==> src/rtl/lsc_i2cs_ext.sv <==
// lsc_i2cs_ext: oversampled I2C slave front end for register-file access.
//   Filters SCL/SDA with a hysteresis filter, detects START/STOP, matches a
//   masked 7-bit device address, then loads a 1- or 2-byte register address
//   and streams write/read bytes with address auto-increment.
// Ports:
//   clk, rst              clock, synchronous active-high reset
//   i_dev_addr/i_dev_mask device address and don't-care mask
//   o_dev_addr            last matched device address
//   o_reg_addr            current register address
//   i_rdata/o_rd          register read data / one-cycle read request
//   o_wdata/o_wr          register write data / one-cycle write strobe
//   o_start/o_stop/o_busy bus status
//   i_scl/i_sda           pad inputs
//   o_sda_oe/o_scl_oe     open-drain pull-low enables
// Optional macro LSC_I2CS_CLK_STRETCH_EN: adds input i_rdy and stretches SCL
//   on reads until the register file signals ready.
module lsc_i2cs_ext #(
  parameter int unsigned FILT_LEN   = 5,
  parameter int unsigned ADDR_BYTES = 1,
  parameter int unsigned RA_W       = 8 * ADDR_BYTES
) (
  input  logic            clk,
  input  logic            rst,
  input  logic [6:0]      i_dev_addr,
  input  logic [6:0]      i_dev_mask,
  output logic [6:0]      o_dev_addr,
  output logic [RA_W-1:0] o_reg_addr,
  input  logic [7:0]      i_rdata,
`ifdef LSC_I2CS_CLK_STRETCH_EN
  input  logic            i_rdy,
`endif
  output logic [7:0]      o_wdata,
  output logic            o_wr,
  output logic            o_rd,
  output logic            o_start,
  output logic            o_stop,
  output logic            o_busy,
  input  logic            i_scl,
  input  logic            i_sda,
  output logic            o_sda_oe,
  output logic            o_scl_oe
);

  typedef enum logic [3:0] {
    IDLE, DEV, DEV_ACK, RADDR, RADDR_ACK, WDATA, WDATA_ACK, RDATA, RDATA_ACK
  } state_t;

`ifdef LSC_I2CS_CLK_STRETCH_EN
  localparam logic [1:0] RD_WAIT = 2'd1;
`else
  localparam logic [1:0] RD_WAIT = 2'd2;
`endif
  localparam logic LAST_ABYTE = 1'(ADDR_BYTES - 1);

  // Input filter and edge-detect registers
  logic [FILT_LEN-1:0] scl_sh_q, scl_sh_d, sda_sh_q, sda_sh_d;
  logic                scl_f_q, scl_f_d, sda_f_q, sda_f_d;
  logic                scl_p_q, scl_p_d, sda_p_q, sda_p_d;

  // Protocol state
  state_t              state_q, state_d;
  logic [2:0]          bcnt_q, bcnt_d;
  logic                abyte_q, abyte_d;
  logic                ph_q, ph_d;
  logic                rw_q, rw_d;
  logic [6:0]          rx_q, rx_d;
  logic [6:0]          tx_q, tx_d;
  logic [1:0]          rdly_q, rdly_d;

  // Registered outputs
  logic                sda_oe_q, sda_oe_d;
  logic                wr_q, wr_d, rd_q, rd_d;
  logic                start_q, start_d, stop_q, stop_d;
  logic                busy_q, busy_d;
  logic [6:0]          dev_addr_q, dev_addr_d;
  logic [RA_W-1:0]     reg_addr_q, reg_addr_d;
  logic [7:0]          wdata_q, wdata_d;
`ifdef LSC_I2CS_CLK_STRETCH_EN
  logic                scl_oe_q, scl_oe_d;
`endif

  logic                scl_rise_c, scl_fall_c, start_c, stop_c;
  logic [7:0]          rx_byte_c;
  logic                match_c;
  logic                launch_c;

  // Hysteresis filter: switch only when every sample agrees
  always_comb begin
    scl_sh_d = {scl_sh_q[FILT_LEN-2:0], i_scl};
    sda_sh_d = {sda_sh_q[FILT_LEN-2:0], i_sda};
    scl_f_d  = scl_f_q;
    sda_f_d  = sda_f_q;
    if (&scl_sh_q)       scl_f_d = 1'b1;
    else if (~|scl_sh_q) scl_f_d = 1'b0;
    if (&sda_sh_q)       sda_f_d = 1'b1;
    else if (~|sda_sh_q) sda_f_d = 1'b0;
    scl_p_d  = scl_f_q;
    sda_p_d  = sda_f_q;
  end

  // Bus events; START/STOP require SCL high on both samples
  assign scl_rise_c = scl_f_q & ~scl_p_q;
  assign scl_fall_c = ~scl_f_q & scl_p_q;
  assign start_c    = scl_f_q & scl_p_q & sda_p_q & ~sda_f_q;
  assign stop_c     = scl_f_q & scl_p_q & ~sda_p_q & sda_f_q;
  assign rx_byte_c  = {rx_q, sda_f_q};
  assign match_c    = ((rx_byte_c[7:1] ^ i_dev_addr) & ~i_dev_mask) == 7'd0;

  // Next-state and output logic
  always_comb begin
    state_d    = state_q;
    bcnt_d     = bcnt_q;
    abyte_d    = abyte_q;
    ph_d       = ph_q;
    rw_d       = rw_q;
    rx_d       = rx_q;
    tx_d       = tx_q;
    rdly_d     = rdly_q;
    sda_oe_d   = sda_oe_q;
    busy_d     = busy_q;
    dev_addr_d = dev_addr_q;
    reg_addr_d = reg_addr_q;
    wdata_d    = wdata_q;
    wr_d       = 1'b0;
    rd_d       = 1'b0;
    start_d    = 1'b0;
    stop_d     = 1'b0;
    launch_c   = 1'b0;
`ifdef LSC_I2CS_CLK_STRETCH_EN
    scl_oe_d   = scl_oe_q;
`endif

    // Address advances the clk after the write strobe
    if (wr_q) reg_addr_d = reg_addr_q + RA_W'(1);

    // Read data capture into the TX shifter; bit 7 goes straight to the pad
`ifdef LSC_I2CS_CLK_STRETCH_EN
    if ((rdly_q != 2'd0) && i_rdy) begin
      tx_d     = i_rdata[6:0];
      sda_oe_d = ~i_rdata[7];
      rdly_d   = 2'd0;
      scl_oe_d = 1'b0;
    end
`else
    if (rdly_q != 2'd0) begin
      rdly_d = rdly_q - 2'd1;
      if (rdly_q == 2'd1) begin
        tx_d     = i_rdata[6:0];
        sda_oe_d = ~i_rdata[7];
      end
    end
`endif

    if (stop_c) begin
      state_d  = IDLE;
      sda_oe_d = 1'b0;
      stop_d   = 1'b1;
      busy_d   = 1'b0;
      rdly_d   = 2'd0;
      ph_d     = 1'b0;
`ifdef LSC_I2CS_CLK_STRETCH_EN
      scl_oe_d = 1'b0;
`endif
    end else if (start_c) begin
      state_d  = DEV;
      bcnt_d   = 3'd0;
      sda_oe_d = 1'b0;
      start_d  = 1'b1;
      rdly_d   = 2'd0;
      ph_d     = 1'b0;
`ifdef LSC_I2CS_CLK_STRETCH_EN
      scl_oe_d = 1'b0;
`endif
    end else begin
      unique case (state_q)
        IDLE: ;
        DEV: begin
          if (scl_rise_c) begin
            rx_d   = rx_byte_c[6:0];
            bcnt_d = bcnt_q + 3'd1;
            if (bcnt_q == 3'd7) begin
              if (match_c) begin
                dev_addr_d = rx_byte_c[7:1];
                rw_d       = rx_byte_c[0];
                busy_d     = 1'b1;
                ph_d       = 1'b0;
                state_d    = DEV_ACK;
              end else begin
                busy_d  = 1'b0;
                state_d = IDLE;
              end
            end
          end
        end
        RADDR, WDATA: begin
          if (scl_rise_c) begin
            rx_d   = rx_byte_c[6:0];
            bcnt_d = bcnt_q + 3'd1;
            if (bcnt_q == 3'd7) begin
              ph_d = 1'b0;
              if (state_q == RADDR) begin
                // Shift-load: the final ADDR_BYTES bytes form the address, MSB first
                reg_addr_d = RA_W'({reg_addr_q, rx_byte_c});
                state_d    = RADDR_ACK;
              end else begin
                wdata_d = rx_byte_c;
                wr_d    = 1'b1;
                state_d = WDATA_ACK;
              end
            end
          end
        end
        DEV_ACK, RADDR_ACK, WDATA_ACK: begin
          // ph 0: first fall starts the ACK; ph 1: next fall ends the slot
          if (scl_fall_c) begin
            if (!ph_q) begin
              sda_oe_d = 1'b1;
              ph_d     = 1'b1;
            end else begin
              sda_oe_d = 1'b0;
              ph_d     = 1'b0;
              bcnt_d   = 3'd0;
              if (state_q == DEV_ACK) begin
                if (rw_q) begin
                  state_d  = RDATA;
                  launch_c = 1'b1;
                end else begin
                  abyte_d = 1'b0;
                  state_d = RADDR;
                end
              end else if (state_q == RADDR_ACK) begin
                if (abyte_q == LAST_ABYTE) begin
                  state_d = WDATA;
                end else begin
                  abyte_d = abyte_q + 1'b1;
                  state_d = RADDR;
                end
              end else begin
                state_d = WDATA;
              end
            end
          end
        end
        RDATA: begin
          // ph 1 here means a read launch is pending for the next fall
          if (scl_rise_c) begin
            bcnt_d = bcnt_q + 3'd1;
            if (bcnt_q == 3'd7) begin
              ph_d    = 1'b0;
              state_d = RDATA_ACK;
            end
          end else if (scl_fall_c) begin
            if (ph_q) begin
              ph_d     = 1'b0;
              launch_c = 1'b1;
            end else begin
              sda_oe_d = ~tx_q[6];
              tx_d     = {tx_q[5:0], 1'b0};
            end
          end
        end
        RDATA_ACK: begin
          if (scl_fall_c && !ph_q) begin
            sda_oe_d = 1'b0;
            ph_d     = 1'b1;
          end else if (scl_rise_c && ph_q) begin
            // Address moves past every byte sent, ACKed or not
            reg_addr_d = reg_addr_q + RA_W'(1);
            bcnt_d     = 3'd0;
            if (!sda_f_q) begin
              ph_d    = 1'b1;
              state_d = RDATA;
            end else begin
              ph_d    = 1'b0;
              busy_d  = 1'b0;
              state_d = IDLE;
            end
          end
        end
        default: state_d = IDLE;
      endcase
    end

    // Read launch: request the byte and release SDA until it is captured
    if (launch_c) begin
      rd_d     = 1'b1;
      sda_oe_d = 1'b0;
      rdly_d   = RD_WAIT;
`ifdef LSC_I2CS_CLK_STRETCH_EN
      scl_oe_d = 1'b1;
`endif
    end
  end

  // State registers
  always_ff @(posedge clk) begin
    if (rst) begin
      scl_sh_q   <= '1;
      sda_sh_q   <= '1;
      scl_f_q    <= 1'b1;
      sda_f_q    <= 1'b1;
      scl_p_q    <= 1'b1;
      sda_p_q    <= 1'b1;
      state_q    <= IDLE;
      bcnt_q     <= 3'd0;
      abyte_q    <= 1'b0;
      ph_q       <= 1'b0;
      rw_q       <= 1'b0;
      rx_q       <= 7'd0;
      tx_q       <= 7'd0;
      rdly_q     <= 2'd0;
      sda_oe_q   <= 1'b0;
      wr_q       <= 1'b0;
      rd_q       <= 1'b0;
      start_q    <= 1'b0;
      stop_q     <= 1'b0;
      busy_q     <= 1'b0;
      dev_addr_q <= 7'd0;
      reg_addr_q <= '0;
      wdata_q    <= 8'd0;
`ifdef LSC_I2CS_CLK_STRETCH_EN
      scl_oe_q   <= 1'b0;
`endif
    end else begin
      scl_sh_q   <= scl_sh_d;
      sda_sh_q   <= sda_sh_d;
      scl_f_q    <= scl_f_d;
      sda_f_q    <= sda_f_d;
      scl_p_q    <= scl_p_d;
      sda_p_q    <= sda_p_d;
      state_q    <= state_d;
      bcnt_q     <= bcnt_d;
      abyte_q    <= abyte_d;
      ph_q       <= ph_d;
      rw_q       <= rw_d;
      rx_q       <= rx_d;
      tx_q       <= tx_d;
      rdly_q     <= rdly_d;
      sda_oe_q   <= sda_oe_d;
      wr_q       <= wr_d;
      rd_q       <= rd_d;
      start_q    <= start_d;
      stop_q     <= stop_d;
      busy_q     <= busy_d;
      dev_addr_q <= dev_addr_d;
      reg_addr_q <= reg_addr_d;
      wdata_q    <= wdata_d;
`ifdef LSC_I2CS_CLK_STRETCH_EN
      scl_oe_q   <= scl_oe_d;
`endif
    end
  end

  assign o_dev_addr = dev_addr_q;
  assign o_reg_addr = reg_addr_q;
  assign o_wdata    = wdata_q;
  assign o_wr       = wr_q;
  assign o_rd       = rd_q;
  assign o_start    = start_q;
  assign o_stop     = stop_q;
  assign o_busy     = busy_q;
  assign o_sda_oe   = sda_oe_q;
`ifdef LSC_I2CS_CLK_STRETCH_EN
  assign o_scl_oe   = scl_oe_q;
`else
  assign o_scl_oe   = 1'b0;
`endif

endmodule
==> config.mk <==
export PLATFORM = asap7
export DESIGN_NAME = lsc_i2cs_ext
export DESIGN_NICKNAME = d
export VERILOG_FILES = /design/src/rtl/lsc_i2cs_ext.sv
export SDC_FILE = /design/constraint.sdc
export NUM_CORES = 1
export LEC_CHECK = 0
export BUFFER_PORTS_ARGS = -buffer_cell BUFx4_ASAP7_75t_R
export CORE_MARGIN = 2
export CORE_UTILIZATION = 50
export CORNER = WC
export DETAILED_ROUTE_END_ITERATION = 7
export PLACE_DENSITY = 0.82
export SLEW_MARGIN = 20
export SYNTH_ARGS = -nofsm -noshare
export SYNTH_HDL_FRONTEND = slang
export SYNTH_SLANG_ARGS = --single-unit
==> constraint.sdc <==
# times in ps, capacitances in fF
create_clock -name clk -period 490 [get_ports clk]
set_input_delay 24.5 -clock clk [delete_from_list [all_inputs] [get_ports clk]]
set_output_delay 24.5 -clock clk [all_outputs]
set_load 3 [all_outputs]
======== Word-level counts from Yosys, hierarchy flattened ========
Index checks and enable logic that the tools add are counted.
cells by class
  add/subtract/negate cells ............... 4
  $mul .................................... 0
  divide/modulo/power cells ............... 0
  order comparisons ....................... 0
  equal/unequal tests ..................... 37
  shift operators ......................... 0
  multiplexer cells ....................... 93
  bitwise gates (word level) .............. 23
  reduce and logical (&&, ||, !) cells .... 34
operators by type and width
  operator             number
  $mux 8               8
  $mux 7               8
  $mux 4               12
  $mux 1               43
  $ne 3x3->1 const B   12
  $ne 2x2->1 const B   14
  $mux 3               9
  $pmux 4 s6           1
  $reduce_and 11->1    2
  $reduce_and 7->1     3
  $eq 4x3->1 const B   4
  $pmux 8 s2           1
  $not 1->1            13
  $mux 2               6
  $reduce_and 6->1     2
  $reduce_and 5->1     2
  $reduce_or 5->1      2
  $pmux 3 s3           1
  $reduce_or 3->1      3
  $add 8x1->8 const B  1
  $eq 4x2->1 const B   2
  $reduce_and 8->1     1
  $reduce_bool 4->1    2
  $reduce_or 2->1      4
  24 further kinds     35
word-level totals
  flip-flop bits (word level) ............. 69
  latch bits .............................. 0
  RAM bits ................................ 0
  ROM bits ................................ 0
  output and inout bits ................... 30
  word-level logic and storage cells ...... 216
  memories kept ........................... 0

======== Depth between registers and ports, before layout ========
Gate-level depths: netlist (run 1).
  word-level depth ........................ 9
  gate-level depth with buffers ........... 9

======== Worst setup path after synthesis (run 1) ========
Ideal clock, no wire load.
  path type ............................... reg-to-reg
  start ................................... reg state_q[0]
  end ..................................... reg state_q[2]
  setup time .............................. 27.6 ps
  arrival time ............................ 428.4 ps
  data required time ...................... 462.4 ps
  slack ................................... 34.1 ps
  stages on the path, launching flop included .. 10
  path buffers ............................ 3
  clock period less this slack ............ 455.9 ps
  cell sequence ........................... DFFHQNx1 INVx3 OA211x2 BUFx6f OA22x2 OR4x1 BUFx6f NAND2x1 OA211x2 BUFx2
on the way
  longest elaborated chain between the ends .. 6
  elaborated cells on any way between the ends .. 28
  those cells by class .................... 18 x eq/ne; 5 x mux; 1 x bitwise; 4 x reduce/logical
RTL lines
  item                    RTL line  text
  from (decl)             61        state_t state_q, state_d;
  from (signal assigned)  331       state_q <= state_d;
  $eq 4x3->1              175, 231
  $mux 4                  231       end else if (state_q == RADDR_ACK) begin
  $mux 4                  223       if (state_q == DEV_ACK) begin
  $mux 4                  216       if (!ph_q) begin
  $mux 4                  215       if (scl_fall_c) begin
  $pmux 4 s6              175       unique case (state_q)
Several ways; a longest one is shown, not always the timed one. The select of a mux whose other input is x is not followed.
A chain may end at the register's enable or synchronous reset.

======== Final worst setup path (run 1) ========
  start ................................... reg state_q[3]
  end ..................................... reg state_q[0]
on the way
  longest elaborated chain between the ends .. 7
  elaborated cells on any way between the ends .. 29
  those cells by class .................... 19 x eq/ne; 6 x mux; 4 x reduce/logical
RTL lines
  item        RTL line  text
  $eq 4x3->1  175, 231
  $mux 4      231
  $mux 4      223
  $mux 4      216
  $mux 4      215
  $pmux 4 s6  175
  $mux 1      164       end else if (start_c) begin
Several ways; a longest one is shown, not always the timed one. The select of a mux whose other input is x is not followed.

==> flow_metrics.env, run 1 <==
export IMPL_cp_max_fo=7
export IMPL_drc=0
export IMPL_grt_pass1_vias=3540
export IMPL_syn_area_sq_um=53.2
export IMPL_root_buffer="BUFx2"
export IMPL_worst_hold_slack_ps=14.3
export IMPL_worstSetupEndpointType="flop"
export IMPL_vias=3890
export IMPL_die_w_um=14.3
export IMPL_synth_fp_nets=465
export IMPL_die_area_sq_um=205
export IMPL_synth_cells=439
export IMPL_dpl_hpwl_um=811
export IMPL_crit_family="simple AND/OR/NAND/NOR gates"
export IMPL_p_leak_nw=906
export IMPL_drive_gt1_share_pct=40.6
export IMPL_finalWeightedCongestion=0.579
export IMPL_crit_type="reg -> reg"
export IMPL_syn_area_per_cell_sq_um=0.121
export IMPL_htree_levels=3
export IMPL_rsz0062_at_grt="no"
export IMPL_cp_required_ps=567
export IMPL_grtUsageTotal_pct=6.17
export IMPL_dieHeight_um=14.3
export IMPL_hold_depth=3
export IMPL_startpoint_type="flop"
export IMPL_tns_ps=0
export IMPL_yosysWarnings=1
export IMPL_status="completed"
export IMPL_worstPathArrival_ps=556
export IMPL_antenna_cells=0
export IMPL_grt_first_pass_wirelength_mm=1.69
export IMPL_finalWirelength_mm=1.08
export IMPL_crit_buf_inv=1
export IMPL_drtPass1Iterations=4
export IMPL_via_per_inst=6.92
export IMPL_worstHoldStart="i_rdata[4]"
export IMPL_skew_ps=9.62
export IMPL_hold_path_class="in -> reg"
export IMPL_regToRegEndpoint="state_q[0]"
export IMPL_finalCritPeriodShare_pct=97.8
export IMPL_fin_crit_ps=479
export IMPL_routedWlPerCell_um=1.92
export IMPL_place_ws_ps=15.4
export IMPL_grt_ovfl_total=0
export IMPL_path_cells="BUFx3 > AND2x2 > OA211x2 > OA22x2 > OR4x1 > NAND3x1 > AND3x2"
export IMPL_rows=37
export IMPL_min_to="tx_q[4]"
export IMPL_slew_viol_final=0
export IMPL_detail_route_iter0_violations=134
export IMPL_fin_ws_ps=10.8
export IMPL_clock_sinks=68
export IMPL_ys_types=35
export IMPL_initial_utilization_pct=51.9
export IMPL_final_nets=510
export IMPL_max_stage_delay_ps=108
export IMPL_relSlewSlack_pct=37.0
export IMPL_ff2ff_setup_slack_ps=11
export IMPL_ff2ff_path_depth=7
export IMPL_tightest_slew_ps=202
export IMPL_ant_nets=0
export IMPL_setup_viol=0
export IMPL_cts_tree="done"
export IMPL_finalPower_mw=0.384
export IMPL_clk_pin_slew_worst_paths_ps=54
export IMPL_hold_viol_final=0
export IMPL_area_growth_pct=15.7
export IMPL_crit_slowest_cell="DFFHQNx1"
export IMPL_io_buffers=54
export IMPL_vdd_drop_max_mv=2.87
export IMPL_power_density_mw_per_mm2=6230
export IMPL_grt_max_degree=43
export IMPL_clock_latency_ps=97
export IMPL_maxCapViolCount=0
export IMPL_ios=56
export IMPL_rr_startpoint="state_q[3]"
export IMPL_cts_path_max_buffers=2
export IMPL_ys_seq_elements=68
export IMPL_fmax_mhz=2090
export IMPL_synth_seq_area_share_pct=37.3
export IMPL_core_sq_um=102
export IMPL_cts_inserted_buffers=9
[area by class of cell]
| type | count | area, sq um |
|---|---|---|
| Clock buffer | 13 | 2.17 |
| Clock inverter | 2 | 0.175 |
| Fill cell | 511 | 40.9 |
| Inverter | 58 | 2.58 |
| Multi-Input combinational cell | 258 | 26.5 |
| Sequential cell | 68 | 19.8 |
| Tap cell | 74 | 2.16 |
| Tie cell | 1 | 0.0437 |
| Timing Repair Buffer | 88 | 8.08 |
[how the worst max path moves through the flow]
stage	startpoint	to	slack, ps	cells after the start
after detailed placement	state_q[2]	state_q[0]	15	7
after global routing	state_q[3]	state_q[0]	2	7
after CTS	state_q[2]	state_q[0]	3	7
final	state_q[3]	state_q[0]	11	7
after global placement	state_q[0]	state_q[0]	23	6
after floorplan	state_q[0]	state_q[2]	34	9
[flip-flops by register name (all words and copies together) (netlist names), 2 cells and up]
| signal | count |
|---|---|
| rx_q | 7 |
| o_wdata | 8 |
| o_dev_addr | 7 |
| scl_sh_q | 5 |
| bcnt_q | 3 |
| o_reg_addr | 8 |
| tx_q | 7 |
| rdly_q | 2 |
| state_q | 4 |
| sda_sh_q | 5 |
[layout by cell type (no fill, tap or decap), drive strengths merged]
cell type and n:
AND4 7, AO31 1, AND2 14, TIELO 1
OA211 34, AO221 2, BUF 101, XNOR2 2
NAND3 1, AO21 30, OA222 1, XOR2 8
NOR3 1, INV 60, OR3 11, OAI21 5
AO22 2, OR2 4, AND5 2, OA22 3
AND3 20, AOI21 6, OR5 5, OA21 23
NAND2 47, DFFHQN 68, AO32 9, AOI211 1
NOR2 10, OR4 9
[per-stage QoR]
stage          utilization, %  std cells  instance area, sq um
3_5_place_dp             56.7        533                  58.1
2_1_floorplan               -        439                  53.2
6_report                 60.1        562                  61.6
5_1_grt                  60.1        562                  61.6
4_1_cts                  59.6        557                  61.1
3_3_place_gp             56.7        533                  58.1
[what timing repair did]
item / CTS / global route
hold buffers: 9 / 0
setup buffers: 0 / 5
endpoints found under the hold margin: 9 / 0
endpoints found under the setup margin: 0 / 2
gates resized for setup: 0 / 1
[metal layers]
metal / wire [um] / share of wire [%] / vias to the layer above / GRT usage [%]
M1: - / - / 1564 / -
M2: 424 / 39 / 2061 / 13.7
M3: 520 / 48 / 223 / 12.0
M4: 102 / 9.5 / 42 / 2.46
M5: 28 / 2.6 / 0 / 1.88
M6: 0 / 0 / 0 / 0
M7: 0 / 0 / - / 0
[cells in the mapped netlist, drive strengths merged]
master  instances  area share (%)
OA211          34             7.5
OA222           1            0.33
OR2             4            0.66
OR3            11             1.8
AND2           14             2.3
AO22            2            0.49
XNOR2           2            0.60
OR5             5             1.1
XOR2            8             2.4
NAND3           1            0.30
AO32            9             2.0
DFFHQN         68              37
BUF            54             8.0
NOR3            1            0.30
OAI21           5             1.1
TIELO           1           0.082
AND5            2            0.44
INV            58             4.8
OA22            3            0.82
AOI21           6             1.3
AO31            1            0.44
NOR2           10             1.6
AO221           2            0.55
AND4            7             1.3
OR4             9             1.7
AND3           20             3.3
OA21           23             4.4
NAND2          47             7.7
AO21           30             4.9
AOI211          1            0.33
[worst reg2reg max path, delay by kind of cell (launching register included)]
family,cells,stage delay [ps]
flip-flops,1,108
buffers and inverters,1,42
AO/OA/AOI/OAI,2,96
AND/OR/NAND/NOR,4,216
[logic make-up after synthesis]
family / after synthesis / share of synthesized area (%)
AO/OA/AOI/OAI: 117 / 24.1
XOR/XNOR: 10 / 3.01
buffers and inverters: 112 / 12.8
flip-flops: 68 / 37.3
other: 1 / 0.0822
AND/OR/NAND/NOR: 131 / 22.7
[where the power goes]
group | switching, mW | internal (mW) | total, mW
combinational | 0.0597 | 0.0604 | 0.121
clock | 0.0475 | 0.0708 | 0.118
sequential | 0.00737 | 0.137 | 0.144
(Power assumes the default switching activity.)
==> run 2: changes to the inputs <==
--- a/config.mk
+++ b/config.mk
@@ -5,12 +5,14 @@
 export SDC_FILE = /design/constraint.sdc
 export NUM_CORES = 1
 export LEC_CHECK = 0
+export ABC_CLOCK_PERIOD_IN_PS = 490
 export BUFFER_PORTS_ARGS = -buffer_cell BUFx4_ASAP7_75t_R
+export CORE_ASPECT_RATIO = 0.75
 export CORE_MARGIN = 2
 export CORE_UTILIZATION = 50
 export CORNER = WC
 export DETAILED_ROUTE_END_ITERATION = 7
-export PLACE_DENSITY = 0.82
+export PLACE_DENSITY = 0.72
 export SLEW_MARGIN = 20
 export SYNTH_ARGS = -nofsm -noshare
 export SYNTH_HDL_FRONTEND = slang
==> flow_metrics.env, run 2 (synthesized netlist as in run 1, its figures left out) <==
export IMPL_finalPower_mw=0.372
export IMPL_final_nets=505
export IMPL_rows=32
export IMPL_cp_required_ps=563
export IMPL_power_density_mw_per_mm2=6120
export IMPL_final_area_sq_um=60.7
export IMPL_dieHeight_um=12.9
export IMPL_cts_path_max_buffers=2
export IMPL_drtPass1Iterations=4
export IMPL_tns_ps=0
export IMPL_grtUsageTotal_pct=6.69
export IMPL_final_util_pct=59.4
export IMPL_skew_ps=6.78
export IMPL_clock_sinks=68
export IMPL_cts_inserted_buffers=9
export IMPL_grt_max_degree=44
export IMPL_crit_type="reg -> reg"
export IMPL_rsz0062_at_grt="no"
export IMPL_finalCritPeriodShare_pct=97.5
export IMPL_status="completed"
export IMPL_root_buffer="BUFx4"
export IMPL_antenna_cells=0
export IMPL_clock_latency_ps=93
export IMPL_tightest_slew_ps=207
export IMPL_cp_max_fo=7
export IMPL_cts_tree="done"
export IMPL_hold_path_class="in -> reg"
export IMPL_place_ws_ps=14.7
export IMPL_fmax_mhz=2090
export IMPL_via_per_inst=7.12
export IMPL_setup_viol=0
export IMPL_detail_route_iter0_violations=166
export IMPL_fin_ws_ps=12.4
export IMPL_dpl_hpwl_um=832
export IMPL_htree_levels=3
export IMPL_fillers=545
export IMPL_crit_family="simple AND/OR/NAND/NOR gates"
export IMPL_hold_viol_final=0
export IMPL_place_area_sq_um=58.0
export IMPL_path_cells="BUFx6f > INVx1 > AO221x1 > AO32x1 > AND3x1 > AND5x1 > OA21x2"
export IMPL_ios=56
export IMPL_relSlewSlack_pct=35.2
export IMPL_core_sq_um=102
export IMPL_die_area_sq_um=206
export IMPL_clk_pin_slew_worst_paths_ps=36
export IMPL_crit_slowest_cell="DFFHQNx1"
export IMPL_p_leak_nw=895
export IMPL_grt_first_pass_wirelength_mm=1.77
export IMPL_finalWirelength_mm=1.11
export IMPL_final_cell_mix="DFFHQNx1 (67), BUFx4 (63), INVx1 (56)"
export IMPL_final_common_cell="DFFHQNx1"
export IMPL_routedWlPerCell_um=2.03
export IMPL_drc=0
export IMPL_ant_nets=0
export IMPL_slew_viol_final=0
export IMPL_area_growth_pct=14.1
export IMPL_post_cts_setup_buffer_count=0
export IMPL_startpoint_type="flop"
export IMPL_worstSetupEndpointType="flop"
export IMPL_worstPathArrival_ps=551
export IMPL_grt_ovfl_total=0
export IMPL_maxCapViolCount=0
export IMPL_max_stage_delay_ps=123
export IMPL_vdd_drop_max_mv=1.88
export IMPL_die_w_um=15.9
export IMPL_drive_gt1_share_pct=40.1
export IMPL_grt_pass1_vias=3543
export IMPL_vias=3902
export IMPL_io_buffers=54
export IMPL_finalWeightedCongestion=0.608
export IMPL_fin_crit_ps=478
export IMPL_initial_utilization_pct=52.1
export IMPL_crit_buf_inv=2
run 2: cell types whose count changed in the layout (fill, tap and decap cells not counted):
cell    previous run  this run
BUFx4             54        63
BUFx24             3         1
BUFx10             1         2
BUFx3              1         0
BUFx2             41        28
INVx3              2         3
INVx6              0         1
INVx5              1         0
BUFx4f             0         1
run 2: area by class of cell:
cell class / instances / area, sq um / area share [%]
Timing Repair Buffer: 83 / 7.70 / 12.7
Sequential cell: 68 / 19.8 / 32.7
Tap cell: 64 / 1.87 / 3.07
Clock inverter: 3 / 0.262 / 0.432
Multi-Input combinational cell: 258 / 26.5 / 43.7
Tie cell: 1 / 0.0437 / 0.0721
Clock buffer: 13 / 1.88 / 3.10
Inverter: 58 / 2.58 / 4.25
run 2: worst paths after layout:
check | startpoint | depth (start not counted) | slack, ps | to
max | state_q[2] | 7 | 12 | bcnt_q[2]
min | i_rdata[0] | 5 | 12 | tx_q[0]
max reg2reg | state_q[2] | 7 | 12 | bcnt_q[2]
min reg2reg | sda_sh_q[2] | 1 | 74 | sda_sh_q[3]
run 2: worst register-to-register path: cells and delay by family (launching register included):
kind                   cells  stage delay [ps]
DFF                        1              123
buffers and inverters      2               78
and+or+nand+nor            2              140
AOI/OAI and AO/OA          3              117
run 2: through the flow:
| step | instances | hold WS [ps] |
|---|---|---|
| after floorplan | 439 | 40.9 |
| after global placement | 524 | 67.4 |
| after detailed placement | 524 | 67.4 |
| after CTS | 548 | 6.59 |
| after global routing | 548 | 8.78 |
| final | 548 | 12.0 |
run 2: where the power goes:
group	switching (mW)	leakage [nW]	total (mW)	internal, mW
clock network	0.0486	39.4	0.109	0.0606
logic	0.0573	673	0.116	0.0577
registers	0.00921	183	0.147	0.137
run 2: repair_timing:
action / 4_1_cts / 5_1_grt
hold endpoints to repair: 8 / 0
setup endpoints to repair: 0 / 1
hold buffers: 8 / 0
gates resized for setup: 0 / 1
run 2: metal layers:
| layer | vias up | routed length [um] | global-route usage, % |
|---|---|---|---|
| M2 | 2025 | 455 | 16.2 |
| M4 | 44 | 151 | 3.28 |
| M6 | 0 | 0 | 0 |
| M3 | 278 | 477 | 11.7 |
| M5 | 0 | 28 | 1.73 |
| M1 | 1555 | - | - |
| M7 | - | 0 | 0 |
==> run 3: changes to the inputs <==
--- a/config.mk
+++ b/config.mk
@@ -12,6 +12,7 @@
 export CORE_UTILIZATION = 50
 export CORNER = WC
 export DETAILED_ROUTE_END_ITERATION = 7
+export MAX_ROUTING_LAYER = M5
 export PLACE_DENSITY = 0.72
 export SLEW_MARGIN = 20
 export SYNTH_ARGS = -nofsm -noshare
==> flow_metrics.env, run 3 (synthesized netlist as in run 1, its figures left out) <==
export IMPL_final_nets=504
export IMPL_regToRegEndpoint="state_q[1]"
export IMPL_clk_pin_slew_worst_paths_ps=34
export IMPL_rows=32
export IMPL_htree_levels=3
export IMPL_place_area_sq_um=58.0
export IMPL_maxUsedRoutingLayer="M5"
export IMPL_worst_hold_slack_ps=4.31
export IMPL_grt_max_degree=44
export IMPL_p_leak_nw=903
export IMPL_fin_crit_ps=479
export IMPL_vdd_drop_max_mv=2.80
export IMPL_swShare_pct=28.9
export IMPL_wl_m2_um=464
export IMPL_finalPower_mw=0.387
export IMPL_drtPass1Iterations=4
export IMPL_routedWlPerCell_um=2.04
export IMPL_cts_inserted_buffers=9
export IMPL_final_cell_mix="DFFHQNx1 (67), BUFx4 (63), INVx1 (56)"
export IMPL_status="completed"
export IMPL_p_clk_share_pct=32.2
export IMPL_antenna_cells=0
export IMPL_cts_tree="done"
export IMPL_die_w_um=15.9
export IMPL_root_buffer="BUFx4"
export IMPL_ff2ff_path_depth=6
export IMPL_core_sq_um=102
export IMPL_power_frac_comb_pct=29.9
export IMPL_tns_ps=0
export IMPL_grt_pass1_vias=3509
export IMPL_p_sw_mw=0.112
export IMPL_ios=56
export IMPL_hold_path_class="in -> reg"
export IMPL_tightest_slew_ps=203
export IMPL_setup_viol=0
export IMPL_crit_end="state_q[1]"
export IMPL_finalWeightedCongestion=0.689
export IMPL_internal_power_mw=0.274
export IMPL_grtUsageTotal_pct=8.69
export IMPL_detail_route_iter0_violations=173
export IMPL_via_per_inst=7.08
export IMPL_worstHoldStart="rst"
export IMPL_startpoint_type="flop"
export IMPL_relSlewSlack_pct=36.7
export IMPL_vias=3866
export IMPL_dpl_hpwl_um=834
export IMPL_rr_startpoint="state_q[0]"
export IMPL_cp_required_ps=577
export IMPL_hold_viol_final=0
export IMPL_routed_wl_m3_um=471
export IMPL_ff2ff_setup_slack_ps=11
export IMPL_worstSetupEndpointType="flop"
export IMPL_grt_ovfl_total=0
export IMPL_clock_latency_ps=91
export IMPL_ant_nets=0
export IMPL_rsz0062_at_grt="no"
export IMPL_finalWirelength_mm=1.11
export IMPL_maxCapViolCount=0
export IMPL_area_growth_pct=14.6
export IMPL_skew_ps=6.54
export IMPL_final_common_cell="DFFHQNx1"
export IMPL_fmax_mhz=2090
export IMPL_finalCritPeriodShare_pct=97.7
export IMPL_worstPathArrival_ps=566
export IMPL_p_seq_share_pct=37.9
export IMPL_m4_length_um=137
export IMPL_cp_max_fo=8
export IMPL_slew_viol_final=0
export IMPL_dieHeight_um=12.9
export IMPL_crit_type="reg -> reg"
export IMPL_cp_startpoint="state_q[0]"
export IMPL_drc=0
export IMPL_final_area_sq_um=61.0
export IMPL_grt_first_pass_wirelength_mm=1.75
export IMPL_drive_gt1_share_pct=39.8
export IMPL_power_density_mw_per_mm2=6350
export IMPL_io_buffers=54
export IMPL_initial_utilization_pct=52.1
export IMPL_die_area_sq_um=206
export IMPL_clock_sinks=68
export IMPL_cts_path_max_buffers=2
run 3: worst min path at each step:
stage                    endpoint  slack (ps)  cells after the start
floorplan             scl_sh_q[0]          41                      1
global placement    o_reg_addr[2]          67                      2
detailed placement  o_reg_addr[2]          69                      2
CTS                   sda_sh_q[0]         0.4                      3
global route              tx_q[0]         0.9                      4
finish                    tx_q[0]           4                      4
run 3: metrics by stage:
step | setup WS, ps | util, % | instances
floorplan | 34.1 | - | 439
global placement | 16.8 | 56.7 | 524
detailed placement | 10.1 | 56.7 | 524
CTS | 9.68 | 59.5 | 544
global route | 1.42 | 59.7 | 546
finish | 11.1 | 59.7 | 546
run 3: layout make-up:
type / instances / area [sq um]
clock buffers: 15 / 2.48
fillers: 526 / 41.2
inverters: 58 / 2.58
multi-input cells: 258 / 26.5
flip-flops and latches: 68 / 19.8
well taps: 64 / 1.87
tie cells: 1 / 0.0437
repair buffers: 82 / 7.63
run 3: power groups by stage:
stage	sequential (mW)	combinational [mW]	clock [mW]
final	0.147	0.116	0.125
after global routing	0.147	0.120	0.131
after CTS	0.146	0.114	0.126
after detailed placement	0.151	0.113	0
after global placement	0.151	0.111	0
after floorplan	0.147	0.110	0
run 3: metal layers:
| metal | vias to the layer above | global-route usage [%] |
|---|---|---|
| M1 | 1552 | - |
| M2 | 2008 | 16.2 |
| M3 | 264 | 11.3 |
| M4 | 42 | 3.26 |
| M5 | 0 | 2.15 |
| M6 | 0 | - |
| M7 | - | - |
run 3: timing repair:
item / in CTS / in global routing
setup endpoints to repair: 0 / 2
hold buffers: 5 / 2
setup buffers: 0 / 0
endpoints found under the hold margin: 8 / 2
resized for setup: 0 / 1
run 3: critical path: stages (launching register included):
cell      delay (ps)
DFFHQNx2         126
AND2x2            50
OA211x2           56
OA22x2            42
OR4x1             93
OR5x1             75
AND3x2            31
